File: config.mk
export PLATFORM = ihp-sg13g2
export DESIGN_NAME = ram_arbiter_flat
export DESIGN_NICKNAME = d
export VERILOG_FILES = /design/src/rtl/ram_arbiter_if.sv /design/src/rtl/ram_arbiter.sv /design/src/flat_wrapper.sv
export SDC_FILE = /design/constraint.sdc
export NUM_CORES = 1
export LEC_CHECK = 0
export ABC_AREA = 1
export BUFFER_PORTS_ARGS = -buffer_cell sg13g2_buf_2
export CORE_MARGIN = 25
export CORE_UTILIZATION = 51
export DETAILED_ROUTE_END_ITERATION = 8
export PLACE_DENSITY_LB_ADDON = 0.25
export SLEW_MARGIN = 0
export SYNTH_ARGS = -nofsm -noshare
export SYNTH_HDL_FRONTEND = slang
export SYNTH_SLANG_ARGS = --single-unit
File: constraint.sdc
create_clock -name clk -period 1.16 [get_ports clk]
set_input_delay 0.174 -clock clk [delete_from_list [all_inputs] [get_ports clk]]
set_output_delay 0.174 -clock clk [all_outputs]
set_load 0.005 [all_outputs]
File: src/rtl/ram_arbiter_if.sv
// Requester-side RAM access port: request/payload in, grant/done/read data out.
// The master modport is the requester; the slave modport is the arbiter.
interface ram_arbiter_if #(
  parameter int ADDR_W = 8,
  parameter int DATA_W = 8
) ();

  logic              req;
  logic              we;
  logic [ADDR_W-1:0] addr;
  logic [DATA_W-1:0] wdata;
  logic              gnt;
  logic              done;
  logic [DATA_W-1:0] rdata;

  modport master (
    output req,
    output we,
    output addr,
    output wdata,
    input  gnt,
    input  done,
    input  rdata
  );

  modport slave (
    input  req,
    input  we,
    input  addr,
    input  wdata,
    output gnt,
    output done,
    output rdata
  );

endinterface

File: src/rtl/ram_arbiter.sv
// Shares one RAM port between the core (c) and an external master (e).
// Define ARB_BURST_LIMIT_EN to force ext in after MAX_BURST core grants.
module ram_arbiter #(
  parameter int ADDR_W        = 8,
  parameter int DATA_W        = 8,
  parameter int ACCESS_CYCLES = 2,
  parameter int MAX_BURST     = 4
) (
  input  logic              clk,
  input  logic              rst,
  ram_arbiter_if.slave      c,
  ram_arbiter_if.slave      e,
  output logic              ram_ena,
  output logic              ram_read,
  output logic              ram_write,
  output logic [ADDR_W-1:0] ram_addr,
  output logic [DATA_W-1:0] ram_wdata,
  output logic              ram_wdata_oe,
  input  logic [DATA_W-1:0] ram_rdata,
  output logic              busy
);

  if (ACCESS_CYCLES < 1 || MAX_BURST < 1) begin : g_bad_cfg
    $error("ram_arbiter: ACCESS_CYCLES and MAX_BURST must be >= 1");
  end

  localparam int CW =
    (ACCESS_CYCLES > 1) ? $clog2(ACCESS_CYCLES) : 1;
  localparam logic [CW-1:0] LAST = CW'(ACCESS_CYCLES - 1);

  typedef enum logic [1:0] {
    IDLE,
    ACC,
    RESP
  } state_t;

  state_t        state;
  logic [CW-1:0] cnt;
  logic          own_e;
  logic          we_q;
  logic          any_req;
  logic          pick_e;

  logic              sel_we;
  logic [ADDR_W-1:0] sel_addr;
  logic [DATA_W-1:0] sel_wdata;

  assign any_req = c.req | e.req;

`ifdef ARB_BURST_LIMIT_EN
  localparam int BW = $clog2(MAX_BURST + 1);
  localparam logic [BW-1:0] BMAX = BW'(MAX_BURST);

  logic [BW-1:0] burst_cnt;
  logic          burst_full;

  assign burst_full = (burst_cnt == BMAX);
  assign pick_e     = e.req & (~c.req | burst_full);

  // Counts only core grants that made ext wait.
  always_ff @(posedge clk) begin
    if (rst) begin
      burst_cnt <= '0;
    end else if (state == IDLE && any_req) begin
      if (pick_e || !e.req) begin
        burst_cnt <= '0;
      end else begin
        burst_cnt <= burst_cnt + 1'b1;
      end
    end
  end
`else
  assign pick_e = e.req & ~c.req;
`endif

  assign sel_we    = pick_e ? e.we    : c.we;
  assign sel_addr  = pick_e ? e.addr  : c.addr;
  assign sel_wdata = pick_e ? e.wdata : c.wdata;

  always_ff @(posedge clk) begin
    if (rst) begin
      state        <= IDLE;
      cnt          <= '0;
      own_e        <= 1'b0;
      we_q         <= 1'b0;
      c.gnt        <= 1'b0;
      c.done       <= 1'b0;
      c.rdata      <= '0;
      e.gnt        <= 1'b0;
      e.done       <= 1'b0;
      e.rdata      <= '0;
      ram_ena      <= 1'b0;
      ram_read     <= 1'b0;
      ram_write    <= 1'b0;
      ram_addr     <= '0;
      ram_wdata    <= '0;
      ram_wdata_oe <= 1'b0;
      busy         <= 1'b0;
    end else begin
      unique case (state)
        IDLE: begin
          if (any_req) begin
            state        <= ACC;
            cnt          <= '0;
            own_e        <= pick_e;
            we_q         <= sel_we;
            ram_addr     <= sel_addr;
            ram_wdata    <= sel_wdata;
            c.gnt        <= ~pick_e;
            e.gnt        <= pick_e;
            ram_ena      <= 1'b1;
            ram_read     <= ~sel_we;
            ram_write    <= sel_we;
            ram_wdata_oe <= sel_we;
            busy         <= 1'b1;
          end
        end
        ACC: begin
          if (cnt == LAST) begin
            state        <= RESP;
            ram_ena      <= 1'b0;
            ram_read     <= 1'b0;
            ram_write    <= 1'b0;
            ram_wdata_oe <= 1'b0;
            c.done       <= ~own_e;
            e.done       <= own_e;
            if (!we_q && !own_e) begin
              c.rdata <= ram_rdata;
            end
            if (!we_q && own_e) begin
              e.rdata <= ram_rdata;
            end
          end else begin
            cnt <= cnt + 1'b1;
          end
        end
        RESP: begin
          state  <= IDLE;
          c.gnt  <= 1'b0;
          e.gnt  <= 1'b0;
          c.done <= 1'b0;
          e.done <= 1'b0;
          busy   <= 1'b0;
        end
        default: begin
          state <= IDLE;
        end
      endcase
    end
  end

endmodule
File: src/flat_wrapper.sv
// flat-port wrapper written by rule: the top's interface ports become plain ports
module ram_arbiter_flat 
#(
  parameter int ADDR_W        = 8,
  parameter int DATA_W        = 8,
  parameter int ACCESS_CYCLES = 2,
  parameter int MAX_BURST     = 4
)
  (clk, rst, ram_ena, ram_read, ram_write, ram_addr, ram_wdata, ram_wdata_oe, ram_rdata, busy, c_req, c_we, c_addr, c_wdata, c_gnt, c_done, c_rdata, e_req, e_we, e_addr, e_wdata, e_gnt, e_done, e_rdata);
  ram_arbiter_if #(.ADDR_W(ADDR_W), .DATA_W(DATA_W)) c_i ();
  ram_arbiter_if #(.ADDR_W(ADDR_W), .DATA_W(DATA_W)) e_i ();
  input  logic clk;
  input  logic rst;
  output logic ram_ena;
  output logic ram_read;
  output logic ram_write;
  output logic [ADDR_W-1:0] ram_addr;
  output logic [DATA_W-1:0] ram_wdata;
  output logic ram_wdata_oe;
  input  logic [DATA_W-1:0] ram_rdata;
  output logic busy;
  input wire logic [$bits(c_i.req)-1:0] c_req;
  input wire logic [$bits(c_i.we)-1:0] c_we;
  input wire logic [$bits(c_i.addr)-1:0] c_addr;
  input wire logic [$bits(c_i.wdata)-1:0] c_wdata;
  output wire logic [$bits(c_i.gnt)-1:0] c_gnt;
  output wire logic [$bits(c_i.done)-1:0] c_done;
  output wire logic [$bits(c_i.rdata)-1:0] c_rdata;
  input wire logic [$bits(e_i.req)-1:0] e_req;
  input wire logic [$bits(e_i.we)-1:0] e_we;
  input wire logic [$bits(e_i.addr)-1:0] e_addr;
  input wire logic [$bits(e_i.wdata)-1:0] e_wdata;
  output wire logic [$bits(e_i.gnt)-1:0] e_gnt;
  output wire logic [$bits(e_i.done)-1:0] e_done;
  output wire logic [$bits(e_i.rdata)-1:0] e_rdata;
  assign c_i.req = c_req;
  assign c_i.we = c_we;
  assign c_i.addr = c_addr;
  assign c_i.wdata = c_wdata;
  assign c_gnt = c_i.gnt;
  assign c_done = c_i.done;
  assign c_rdata = c_i.rdata;
  assign e_i.req = e_req;
  assign e_i.we = e_we;
  assign e_i.addr = e_addr;
  assign e_i.wdata = e_wdata;
  assign e_gnt = e_i.gnt;
  assign e_done = e_i.done;
  assign e_rdata = e_i.rdata;
  ram_arbiter #(.ADDR_W(ADDR_W), .DATA_W(DATA_W), .ACCESS_CYCLES(ACCESS_CYCLES), .MAX_BURST(MAX_BURST)) u_core (.clk(clk), .rst(rst), .c(c_i), .e(e_i), .ram_ena(ram_ena), .ram_read(ram_read), .ram_write(ram_write), .ram_addr(ram_addr), .ram_wdata(ram_wdata), .ram_wdata_oe(ram_wdata_oe), .ram_rdata(ram_rdata), .busy(busy));
endmodule
==> results of run 1 <==
## state kept, by name, indices dropped and copies added, names as in the netlist, 2 cells and up
signal / count
u_core.state: 2
u_core.e.rdata: 8
u_core.c.rdata: 8
u_core.ram_wdata: 8
u_core.ram_addr: 8
## area by class of cell
| type | count | area, um2 | share of cell area (%) |
|---|---|---|---|
| sequential | 45 | 2200 | 41.6 |
| multi-input combinational | 184 | 1570 | 29.5 |
| timing repair buffer | 108 | 945 | 17.8 |
| tie | 45 | 327 | 6.16 |
| clock buffer | 9 | 131 | 2.46 |
| inverter | 19 | 114 | 2.15 |
| clock inverter | 3 | 16.3 | 0.308 |
## per-layer routing
layer	up-vias	global-route usage (%)	part of all wire (%)
Metal5	-	0	0
Metal4	0	0	0.53
Metal3	11	9.36	44
Metal2	818	15.9	56
Metal1	1118	-	-
## power by group through the flow
stage	Combinational [mW]	Sequential (mW)	Clock (mW)
final	0.338	2.24	0.624
after CTS	0.341	2.24	0.651
after floorplan	0.182	2.26	0
after global placement	0.335	2.26	0
after detailed placement	0.340	2.26	0
after global routing	0.383	2.24	0.719
## kinds of logic (layout without fill, tap and decap cells)
group                  Yosys count  after routing  share of synthesized area, %
flip-flops                      45             45                          54.0
other                            1             45                         0.178
AND/OR/NAND/NOR                132            132                          26.7
AO/OA/AOI/OAI                   52             52                          11.7
buffers and inverters           34            139                          7.42
## worst reg2reg max path, stage delays in order, from the launching register on
cell	delay, ns
dfrbpq_1	0.24
inv_4	0.04
nand2_2	0.05
nor2_2	0.10
nand3_1	0.14
buf_1	0.17
nand2b_1	0.07
nand2_1	0.06
nor2_1	0.05
## stage by stage
stage / instance area (um2) / instances / utilization [%] / setup slack (ns)
after floorplan: 4400 / 308 / - / 0.305
after global placement: 5160 / 401 / 66.8 / 0.179
after detailed placement: 5160 / 401 / 66.8 / 0.0921
after CTS: 5300 / 413 / 68.7 / 0.0764
after global routing: 5310 / 413 / 68.7 / 0.0156
final: 5310 / 413 / 68.7 / 0.122
## cells in the final DEF, fill, tap and decap left out, drive strengths merged, types with 4 or more instances in the layout
cell type  instances
buf              117
nand2             68
dfrbpq            45
tiehi             45
nor2              37
a21oi             35
inv               22
o21ai             16
nand2b            16
nor2b              7
nand3              4
## final timing paths
kind              slack (ns)                         endpoint                          from
setup / recovery        0.12   u_core.c.rdata[2]$_SDFFE_PP0P_  u_core.state[1]$_SDFFE_PP0P_
hold / removal          0.12  u_core.ram_addr[0]$_SDFFE_PP0P_                           rst
setup reg to reg        0.12   u_core.c.rdata[2]$_SDFFE_PP0P_  u_core.state[1]$_SDFFE_PP0P_
hold reg to reg         0.30     u_core.state[1]$_SDFFE_PP0P_       u_core.cnt$_SDFFE_PP0P_
## timing repair
action                     4_1_cts  5_1_grt
setup endpoints to repair        0        2
hold endpoints to repair         0        0
resized for setup                0        1
==> flow_summary.ini, run 1 <==
[sta]
rsz0062_at_grt = false
skew_ns = 0.00529
finalHoldViolCount = 0
relSlewSlack_pct = 92.7
holdWs_ns = 0.117
max_freq_ghz = 0.963
slew_violations = 0
period_needed_ns = 1.04
tightest_slew_ns = 0.182
tns_ns = 0
fin_crit_sh_pct = 89.5
drv_fanout = 0
setup_viol = 0

[yosys]
yosysTopAreaCell = dfrbpq_1
synth_top_area_share_pct = 54.0
synth_seq_cells = 45
yosys_most_used_dff = dfrbpq_1
syn_area_mm2 = 0.00408
yosysSeqAreaShare_pct = 54.0
synth.distinct_cells = 19
syn_inst = 264
yosysMostFrequentCell = nand2_1
syn_area_per_cell_um2 = 15.5
synth_common_cells = nand2_1, dfrbpq_1, a21oi_1
yosys-top-cells-area = dfrbpq_1, nand2_1, a21oi_1, nor2_1, o21ai_1
ys_warn_count = 1

[global_routing]
grt_max_degree = 9
grt_use_total_pct = 6.14
grt_pass1_wl_mm = 13.1
grt_pass1_vias = 2052
overflow = 0
antenna_found_initial = 0

[hold_path]
hold_path_class = input port to register
hold_path_depth = 2

[pwr]
power_frac_comb_pct = 10.6
clkPwrFrac_pct = 19.5
power_mw = 3.20
ir_drop_uv = 9270
p_sw_mw = 0.549
netSwitchingFraction_pct = 17.2
p_seq_share_pct = 69.9
p_int_mw = 2.65
power.density_mw_per_mm2 = 603
leakagePower_nw = 177

[setup_path]
worst-path-stages = 8
path_cells = inv_4 -> nand2_2 -> nor2_2 -> nand3_1 -> buf_1 -> nand2b_1 -> nand2_1 -> nor2_1
cpMaxStageDelayCell = dfrbpq_1
crit_type = register to register
r2r.worst_path.cells = 8
worst-path-buf-inv = 2
arrival_ns = 1.14
cp-start-kind = register
crit_family = simple AND/OR/NAND/NOR gates
end_kind = register
crit_fanout = 7
critPathRequiredTime_ns = 1.26
worst_path_largest_cell_delay_ns = 0.24

[routing]
dr_wl_metal4_um = 46
wl_metal2_mm = 4.84
drc = 0
drtIter0Drc = 82
dr.pass1.iters = 4
routed_wl_mm = 8.68
num_vias = 1947
viasPerCell = 4.71
ant_nets = 0
wl_metal3_mm = 3.79
wire_per_inst_um = 21.0

[run]
max_cap_viol_count = 0

[die]
core.rowCount = 23
ios = 87
die_h_um = 139
initial_core_util_pct = 52.9
taps = 0
coreArea_mm2 = 0.00772
die-area_mm2 = 0.0195
dieWidth_um = 139

[final_layout]
antennaDiodeCount = 0
final.fill_count = 409
layout-drive-gt1-share_pct = 29.3
nets = 458
syn_to_final_growth_pct = 30.0

[clock_tree]
clk_latency_ns = 0.22
cts_tree = built
clock_path_buffers = 2
clkSlewWorstSetupHoldPaths_ns = 0.04
postCtsSetupBuffers = 0
numCtsBuffers = 9
ctsHoldBuffers = 0
cts-root-buf = buf_4
cts_sinks = 45
htreeDepth = 3

[placed_design]
portBuffers = 86
place_hpwl_mm = 7.36
place.gp.congestion = 0.565

[outcome]
outcome = finished, final reports clean
Power figures use the tool's default switching activity.
==> run 2, diff against run 1 <==
--- a/config.mk
+++ b/config.mk
@@ -7,8 +7,9 @@
 export LEC_CHECK = 0
 export ABC_AREA = 1
 export BUFFER_PORTS_ARGS = -buffer_cell sg13g2_buf_2
+export CAP_MARGIN = 20
 export CORE_MARGIN = 25
-export CORE_UTILIZATION = 51
+export CORE_UTILIZATION = 41
 export DETAILED_ROUTE_END_ITERATION = 8
 export PLACE_DENSITY_LB_ADDON = 0.25
 export SLEW_MARGIN = 0
==> flow_summary.ini, run 2 (synthesis results as in run 1) <==
[outcome]
outcome = finished, final reports clean

[pwr]
clkPwrFrac_pct = 19.5
power_frac_comb_pct = 10.5
p_sw_mw = 0.545
p_seq_share_pct = 70.0
p_int_mw = 2.65
power_mw = 3.19
ir_drop_uv = 5450
leakagePower_nw = 296
netSwitchingFraction_pct = 17.1
power.density_mw_per_mm2 = 598

[clock_tree]
cts-root-buf = buf_4
cts_tree = built
ctsHoldBuffers = 0
clkSlewWorstSetupHoldPaths_ns = 0.04
cts_sinks = 45
clk_latency_ns = 0.22
htreeDepth = 3
numCtsBuffers = 9
clock_path_buffers = 2

[setup_path]
crit_type = register to register
end_kind = register
crit_family = simple AND/OR/NAND/NOR gates
worst-path-buf-inv = 2
path_cells = nor2_2 -> nand2_2 -> inv_4 -> buf_1 -> nand2_1 -> a21oi_1
crit_fanout = 8
arrival_ns = 1.14
worst_path_largest_cell_delay_ns = 0.23
critPathRequiredTime_ns = 1.26
cpMaxStageDelayCell = dfrbpq_1
cp-start-kind = register

[routing]
drtIter0Drc = 84
wire_per_inst_um = 21.3
dr.pass1.iters = 4
drc = 0
routed_wl_mm = 8.86
num_vias = 1923
ant_nets = 0
viasPerCell = 4.62

[final_layout]
layout_common_cells = buf_2, nand2_1, dfrbpq_1, tiehi, a21oi_1
register_area_mm2 = 0.00220
multiInputGateArea_mm2 = 0.00157
fin_area_mm2 = 0.00534
layout-drive-gt1-share_pct = 29.8
final.fill_count = 578
nets = 461
final_common_cell = buf_2
syn_to_final_growth_pct = 30.9
antennaDiodeCount = 0

[die]
core.rowCount = 26
taps = 0
coreArea_mm2 = 0.00972
initial_core_util_pct = 42.0
dieWidth_um = 150
ios = 87
die_h_um = 150
die-area_mm2 = 0.0224

[sta]
rsz0062_at_grt = true
period_needed_ns = 1.05
tightest_slew_ns = 0.193
drv_fanout = 0
skew_ns = 0.00306
relSlewSlack_pct = 92.3
setup_viol = 0
max_freq_ghz = 0.956
slew_violations = 0
fin_crit_sh_pct = 90.2
finalHoldViolCount = 0

[hold_path]
hold_path_class = input port to register

[global_routing]
grtUsagemetal3_pct = 8.90
grt.busiest_layer = Metal2
grt_pass1_wl_mm = 13.4
grtUsagemetal4_pct = 0
grt.metal2_usage_pct = 14.1
antenna_found_initial = 0
grt_max_degree = 9
overflow = 0
grt_pass1_vias = 2083
grt_use_total_pct = 5.61

[placed_design]
postPlaceCellArea_mm2 = 0.00517
place_hpwl_mm = 7.48
portBuffers = 86
place.gp.congestion = 0.534

[run]
max_cap_viol_count = 0
-- run 2: cell count changes in the layout (fill, tap and decap cells not counted), sizes merged --
cell / previous run / this run
buf: 117 / 120
-- run 2: power groups by stage --
stage	clock network (mW)	registers (mW)	logic (mW)
floorplan	0	2.26	0.182
global placement	0	2.26	0.336
detailed placement	0	2.27	0.340
CTS	0.660	2.24	0.342
global route	0.715	2.24	0.385
finish	0.622	2.24	0.336
-- run 2: timing repair --
action | CTS | global route
setup endpoints to repair | 0 | 7
setup buffers | 0 | 2
resized for setup | 0 | 3
-- run 2: worst paths after layout --
check / start / endpoint / slack, ns / cells after the start
setup / recovery: u_core.state[1]$_SDFFE_PP0P_ / u_core.ram_addr[6]$_SDFFE_PP0P_ / 0.11 / 6
setup reg to reg: u_core.state[1]$_SDFFE_PP0P_ / u_core.ram_addr[6]$_SDFFE_PP0P_ / 0.11 / 6
hold / removal: rst / u_core.ram_addr[1]$_SDFFE_PP0P_ / 0.13 / 2
hold reg to reg: u_core.c.gnt$_SDFFE_PP0P_ / u_core.c.gnt$_SDFFE_PP0P_ / 0.30 / 2
-- run 2: layout make-up --
cell class / count / share of cell area [%]
sequential: 45 / 41.3
tie: 45 / 6.11
inverter: 19 / 2.14
timing repair buffer: 111 / 18.4
clock inverter: 3 / 0.306
multi-input combinational: 184 / 29.3
clock buffer: 9 / 2.44
-- run 2: through the flow --
stage / cells / hold WS (ns) / utilization, % / TNS [ns] / worst slack [ns]
after floorplan: 308 / 0.227 / - / 0 / 0.305
after global placement: 402 / 0.289 / 53.2 / 0 / 0.137
after detailed placement: 402 / 0.289 / 53.2 / 0 / 0.0638
after CTS: 414 / 0.118 / 54.7 / 0 / 0.0476
after global routing: 416 / 0.117 / 55.0 / -0.0150 / -0.0150
final: 416 / 0.130 / 55.0 / 0 / 0.114
-- run 2: routing by layer --
metal / wire length [um] / part of all wire [%] / vias to the layer above
Metal2: 4940 / 56 / 797
Metal5: 0 / 0 / -
Metal3: 3870 / 44 / 4
Metal1: - / - / 1122
Metal4: 44 / 0.50 / 0
